<file path="src/rtl/decoder_pkg.sv">
// Shared types and sizes for the decoder_2to4 scan controller.
package decoder_pkg;
    localparam int SEL_W     = 2;
    localparam int NUM_LINES = 4;

    typedef enum logic [1:0] {
        IDLE  = 2'd0,
        LOAD  = 2'd1,
        DWELL = 2'd2
    } state_t;
endpackage

</file>
<file path="src/rtl/scan_next_sel.sv">
// Picks the next enabled decoder line: the lowest set mask bit when first_i,
// otherwise the next set bit above cur_i. is_last_o flags cur_i as the highest set bit.
module scan_next_sel
    import decoder_pkg::*;
(
    input  logic [NUM_LINES-1:0] mask_i,
    input  logic [SEL_W-1:0]     cur_i,
    input  logic                 first_i,
    output logic [SEL_W-1:0]     next_o,
    output logic                 is_last_o
);

    always_comb begin
        next_o    = cur_i;
        is_last_o = 1'b1;
        // Walk downwards so the lowest qualifying bit is the one that sticks.
        for (int i = NUM_LINES - 1; i >= 0; i--) begin
            if (mask_i[i] && (first_i || (i > int'(cur_i)))) begin
                next_o = SEL_W'(i);
            end
            if (mask_i[i] && (i > int'(cur_i))) begin
                is_last_o = 1'b0;
            end
        end
    end

endmodule

</file>
<file path="src/rtl/decoder_scan_ctrl.sv">
// Scans a programmable subset of decoder_2to4 outputs with a programmable dwell,
// keeping en low for a LOAD cycle around every {A,B} change.
module decoder_scan_ctrl
    import decoder_pkg::*;
#(
    parameter int DWELL_W = 8
) (
    input  logic               clk,
    input  logic               rst,
    input  logic               start,
    input  logic               stop,
    input  logic               cont,
    input  logic [3:0]         mask,
    input  logic [DWELL_W-1:0] dwell,
    output logic               A,
    output logic               B,
    output logic               en,
    output logic               busy,
    output logic               line_done,
    output logic               frame_done
);

    state_t                 state_q, state_d;
    logic [SEL_W-1:0]       sel_q, sel_d;
    logic [NUM_LINES-1:0]   mask_q, mask_d;
    logic [DWELL_W-1:0]     dwell_q, dwell_d;
    logic                   cont_q, cont_d;
    logic [DWELL_W-1:0]     cnt_q, cnt_d;
    logic                   en_q, en_d;
    logic                   busy_q, busy_d;
    logic                   ld_q, ld_d;
    logic                   fd_q, fd_d;

    logic [SEL_W-1:0]       step_next;
    logic                   step_last;
    logic [SEL_W-1:0]       first_sel;
    logic                   unused_first_last;

    function automatic logic [DWELL_W-1:0] clamp_dwell(input logic [DWELL_W-1:0] d);
        return (d == '0) ? DWELL_W'(1) : d;
    endfunction

    scan_next_sel u_step (
        .mask_i    (mask_q),
        .cur_i     (sel_q),
        .first_i   (1'b0),
        .next_o    (step_next),
        .is_last_o (step_last)
    );

    scan_next_sel u_first (
        .mask_i    (mask),
        .cur_i     (sel_q),
        .first_i   (1'b1),
        .next_o    (first_sel),
        .is_last_o (unused_first_last)
    );

    always_ff @(posedge clk) begin
        if (rst) begin
            state_q <= IDLE;
            sel_q   <= '0;
            mask_q  <= '0;
            dwell_q <= '0;
            cont_q  <= 1'b0;
            cnt_q   <= '0;
            en_q    <= 1'b0;
            busy_q  <= 1'b0;
            ld_q    <= 1'b0;
            fd_q    <= 1'b0;
        end else begin
            state_q <= state_d;
            sel_q   <= sel_d;
            mask_q  <= mask_d;
            dwell_q <= dwell_d;
            cont_q  <= cont_d;
            cnt_q   <= cnt_d;
            en_q    <= en_d;
            busy_q  <= busy_d;
            ld_q    <= ld_d;
            fd_q    <= fd_d;
        end
    end

    always_comb begin
        state_d = state_q;
        sel_d   = sel_q;
        mask_d  = mask_q;
        dwell_d = dwell_q;
        cont_d  = cont_q;
        cnt_d   = cnt_q;
        if (stop && (state_q != IDLE)) begin
            state_d = IDLE;
            cnt_d   = '0;
        end else begin
            case (state_q)
                IDLE: begin
                    if (start && !stop && (mask != '0)) begin
                        state_d = LOAD;
                        mask_d  = mask;
                        dwell_d = clamp_dwell(dwell);
                        cont_d  = cont;
                        sel_d   = first_sel;
                    end
                end
                LOAD: begin
                    state_d = DWELL;
                    cnt_d   = dwell_q;
                end
                DWELL: begin
                    if (cnt_q > DWELL_W'(1)) begin
                        cnt_d = cnt_q - DWELL_W'(1);
                    end else begin
                        cnt_d = '0;
                        if (!step_last) begin
                            sel_d   = step_next;
                            state_d = LOAD;
                        end else if (cont_q && (mask != '0)) begin
                            // Frame boundary: pick up the new programming.
                            mask_d  = mask;
                            dwell_d = clamp_dwell(dwell);
                            sel_d   = first_sel;
                            state_d = LOAD;
                        end else begin
                            state_d = IDLE;
                        end
                    end
                end
                default: begin
                    state_d = IDLE;
                    cnt_d   = '0;
                end
            endcase
        end
    end

    // Outputs are decoded from next state so they register in the cycle they describe.
    always_comb begin
        en_d   = (state_d == DWELL);
        busy_d = (state_d != IDLE);
        ld_d   = (state_d == DWELL) && (cnt_d == DWELL_W'(1));
        fd_d   = ld_d && step_last;
    end

    assign A          = sel_q[1];
    assign B          = sel_q[0];
    assign en         = en_q;
    assign busy       = busy_q;
    assign line_done  = ld_q;
    assign frame_done = fd_q;

endmodule
</file>
<file path="config.mk">
export PLATFORM = ihp-sg13g2
export DESIGN_NAME = decoder_scan_ctrl
export DESIGN_NICKNAME = d
export VERILOG_FILES = /design/src/rtl/decoder_pkg.sv /design/src/rtl/scan_next_sel.sv /design/src/rtl/decoder_scan_ctrl.sv
export SDC_FILE = /design/constraint.sdc
export NUM_CORES = 1
export LEC_CHECK = 0
export BUFFER_PORTS_ARGS = -buffer_cell sg13g2_buf_2
export CORE_ASPECT_RATIO = 1.5
export CORE_MARGIN = 22
export CORE_UTILIZATION = 50
export DETAILED_ROUTE_END_ITERATION = 8
export PLACE_DENSITY_LB_ADDON = 0.12
export SYNTH_ARGS = -nofsm -noshare
export SYNTH_HDL_FRONTEND = slang
export SYNTH_SLANG_ARGS = --single-unit
</file>
<file path="constraint.sdc">
create_clock -name clk -period 1.5 [get_ports clk]
set_input_delay 0.3 -clock clk [delete_from_list [all_inputs] [get_ports clk]]
set_output_delay 0.3 -clock clk [all_outputs]
set_load 0.01 [all_outputs]
</file>
==> results by group <==
Min path
  • Beginning of the worst hold path: rst
  • Hold Path Class: in -> reg
  • Cell count of the worst hold path: 2
  • Hold Path End: cont_q$_SDFFE_PP0P_

Global route
  • GRT Residual Overflow: 0
  • Pin count of the biggest net entering global routing: 9
  • Initial antenna violation count: 0
  • First-pass GRT wire length: 8510 um
  • Vias in the first global route: 1,376
  • Total GRT Usage: 5.21%

STA
  • Max Fclk: 733 MHz
  • Final setup fails: 0
  • Hold Fails Final Rpt: 0
  • Slew Limit Fails: 0
  • Slew @ Worst Pin: 0.335 ns
  • RSZ-0062 raised after global routing: no
  • Period utilization: 90.9%
  • Slew HR: 86.7%
  • Setup_tns: 0 ns
  • Final Skew: 0.00557 ns
  • Final WS setup: 0.136 ns
  • Max-fanout violation count: 0
  • Min Tclk post-route: 1.36 ns

Worst setup path
  • Critical Path RT: 1.58 ns
  • Reg2reg end: dwell_q[5]$_SDFFE_PP0P_
  • R2R Path Start: cnt_q[6]$_SDFF_PP0_
  • CP Launch Point: cnt_q[6]$_SDFF_PP0_
  • CP Capture Type: register
  • Critical Path Slowest Stage Cell: dfrbpq_1
  • Critical Path, Cell by Cell: nor4_2 -> nand2_2 -> or4_1 -> a21oi_2 -> buf_2 -> mux2_1
  • R2R depth: 6
  • Reg2reg setup slack: 0.14 ns
  • Crit Path Max Fanout: 8
  • Critical path startpoint category: register
  • Crit path kind: reg -> reg
  • Crit-path max cell delay: 0.23 ns
  • CP Data Arrival Time: 1.44 ns

Synthesis
  • Synth unique cells: 31
  • Mapped Cells: 184
  • Synth area leader: dfrbpq_1
  • Post-synthesis sequential area ratio: 45.0%
  • Cell area after synthesis: 2940 um2
  • Number of synthesized register bits: 27
  • Avg Cell Area, Syn: 16.0 um2
  • Top cells by area, synth: dfrbpq_1, mux2_1, nor2b_1
  • Synthesis Warnings: 1
  • Top-area cell type share of the netlist area: 45.0%

CTS
  • Worst-Skew Late Latency: 0.20 ns
  • Cts-stage hold buffer count: 0
  • Total CTS buffers: 5
  • Clk buf depth: 2
  • # clock sinks: 27
  • Reg clk slew, reported paths: 0.05 ns
  • Post-cts resize count: 0
  • CTS tree: done
  • Root Driver: buf_4
  • Post-CTS setup repair buffer count: 0
  • H-tree depth: 2

Floorplanning
  • Site Rows: 24
  • Starting density of the core: 52.0%
  • Core Area: 5660 um2
  • Die W: 107 um
  • # IOs: 23
  • Die area: 14,700 um2
  • # Taps: 0
  • Die height: 138 um

Route
  • Routed WL: 5220 um
  • Initial drt markers: 91
  • Post-route ant nets: 0
  • DR vias: 1,407
  • Drt wl/cell: 21.7 um
  • DR pass1 iterations: 4
  • Vias per cell: 5.84
  • Top sig layer: Metal4
  • Metal3 wire length: 2090 um
  • WL Metal4: 209 um
  • DRC errors left: 0
  • Metal2 Wirelength: 2930 um

Cells and area
  • Most frequent cells in the layout: nor2b_1, dfrbpq_1, tiehi, buf_2, nor2_1
  • Diode count: 0
  • Final net count: 259
  • Fill cells: 318
  • Area growth, synth to finish: 16.0%
  • Share of cells above drive strength 1: 14.1%

Placement
  • Worst slack, placed: 0.103 ns
  • Post-DP HPWL: 4160 um
  • I/O Buffers: 22
  • Final GP Congestion: 0.507

Run status
  • Status: completed

Power and ir drop
  • Cell Pwr Density: 418 nW/um2
  • Pleak: 0.152 uW
  • Maximum VDD drop: 4.73 mV

Job
  • Maxcap violations: 0
through the flow:
step / area, um2 / hold WS [ns] / instances / total power, uW / util (%)
after global placement: 3330 / 0.308 / 235 / 1160 / 58.9
after CTS: 3410 / 0.254 / 241 / 1430 / 60.3
after global routing: 3410 / 0.256 / 241 / 1470 / 60.3
final: 3410 / 0.264 / 241 / 1420 / 60.3
after detailed placement: 3330 / 0.322 / 235 / 1160 / 58.9
after floorplan: 3130 / 0.292 / 210 / 1120 / -
worst max-delay path by stage:
stage	to	slack (ns)
after floorplan	dwell_q[0]$_SDFFE_PP0P_	0.31
after global placement	sel_q[0]$_SDFFE_PP0P_	0.14
after detailed placement	sel_q[1]$_SDFFE_PP0P_	0.10
after CTS	dwell_q[5]$_SDFFE_PP0P_	0.14
after global routing	sel_q[0]$_SDFFE_PP0P_	0.02
final	dwell_q[5]$_SDFFE_PP0P_	0.14
worst max-delay path: cells and delay by family, from the launching register on:
kind / cells / cell delay, ns
simple gates: 3 / 0.52
flops: 1 / 0.23
mux: 1 / 0.18
buf+inv: 1 / 0.17
compound gates: 1 / 0.13
Yosys cell counts:
cell type	n
dfrbpq_1	27
nor2b_1	27
nor2_1	19
mux2_1	15
o21ai_1	12
nand2b_1	10
a21oi_1	8
inv_1	8
nand2_1	6
a22oi_1	5
nor3_1	5
and2_1	4
buf_1	4
nor4_1	4
a21o_1	3
a221oi_1	3
or2_1	3
a21oi_2	2
buf_2	2
nand3_1	2
nand3b_1	2
nor4_2	2
or3_1	2
xor2_1	2
buf_8	1
nand2_2	1
nand4_1	1
nor3_2	1
or4_1	1
tiehi	1
xnor2_1	1
where the power goes:
part | internal (uW) | switching, uW | total [uW]
Clock | 125 | 151 | 277
Combinational | 68.3 | 67.3 | 136
Sequential | 1000 | 11.3 | 1010
Total | 1190 | 230 | 1420
per-layer routing:
metal | GRT usage, % | vias up
Metal1 | - | 740
Metal2 | 14.3 | 623
Metal3 | 7.33 | 44
Metal4 | 0 | 0
Metal5 | 0 | -
kinds of logic after synthesis:
logic type	after synthesis	share of synthesized area [%]
multiplexers	15	9.25
XOR/XNOR	3	1.48
buffers and inverters	15	3.89
AND/OR/NAND/NOR	90	28.4
AO/OA/AOI/OAI	33	11.8
other	1	0.247
flip-flops	27	45.0
registers in the layout (all words and copies together), names as in the netlist:
register and cells:
dwell_q 8, frame_done 1, mask_q 3, cnt_q 8, cont_q 1, sel_q 2
state_q 1, en 1, line_done 1, busy 1
cell type report:
cell class / count / area [um2] / share of cell area, %
clock buffer: 5 / 72.6 / 2.13
clock inverter: 1 / 5.44 / 0.160
inverter: 8 / 43.5 / 1.28
multi-input combinational: 141 / 1500 / 43.9
sequential: 27 / 1320 / 38.8
tie: 27 / 196 / 5.74
timing repair buffer: 32 / 274 / 8.03
Note: power is estimated with default switching activity, not from simulation.
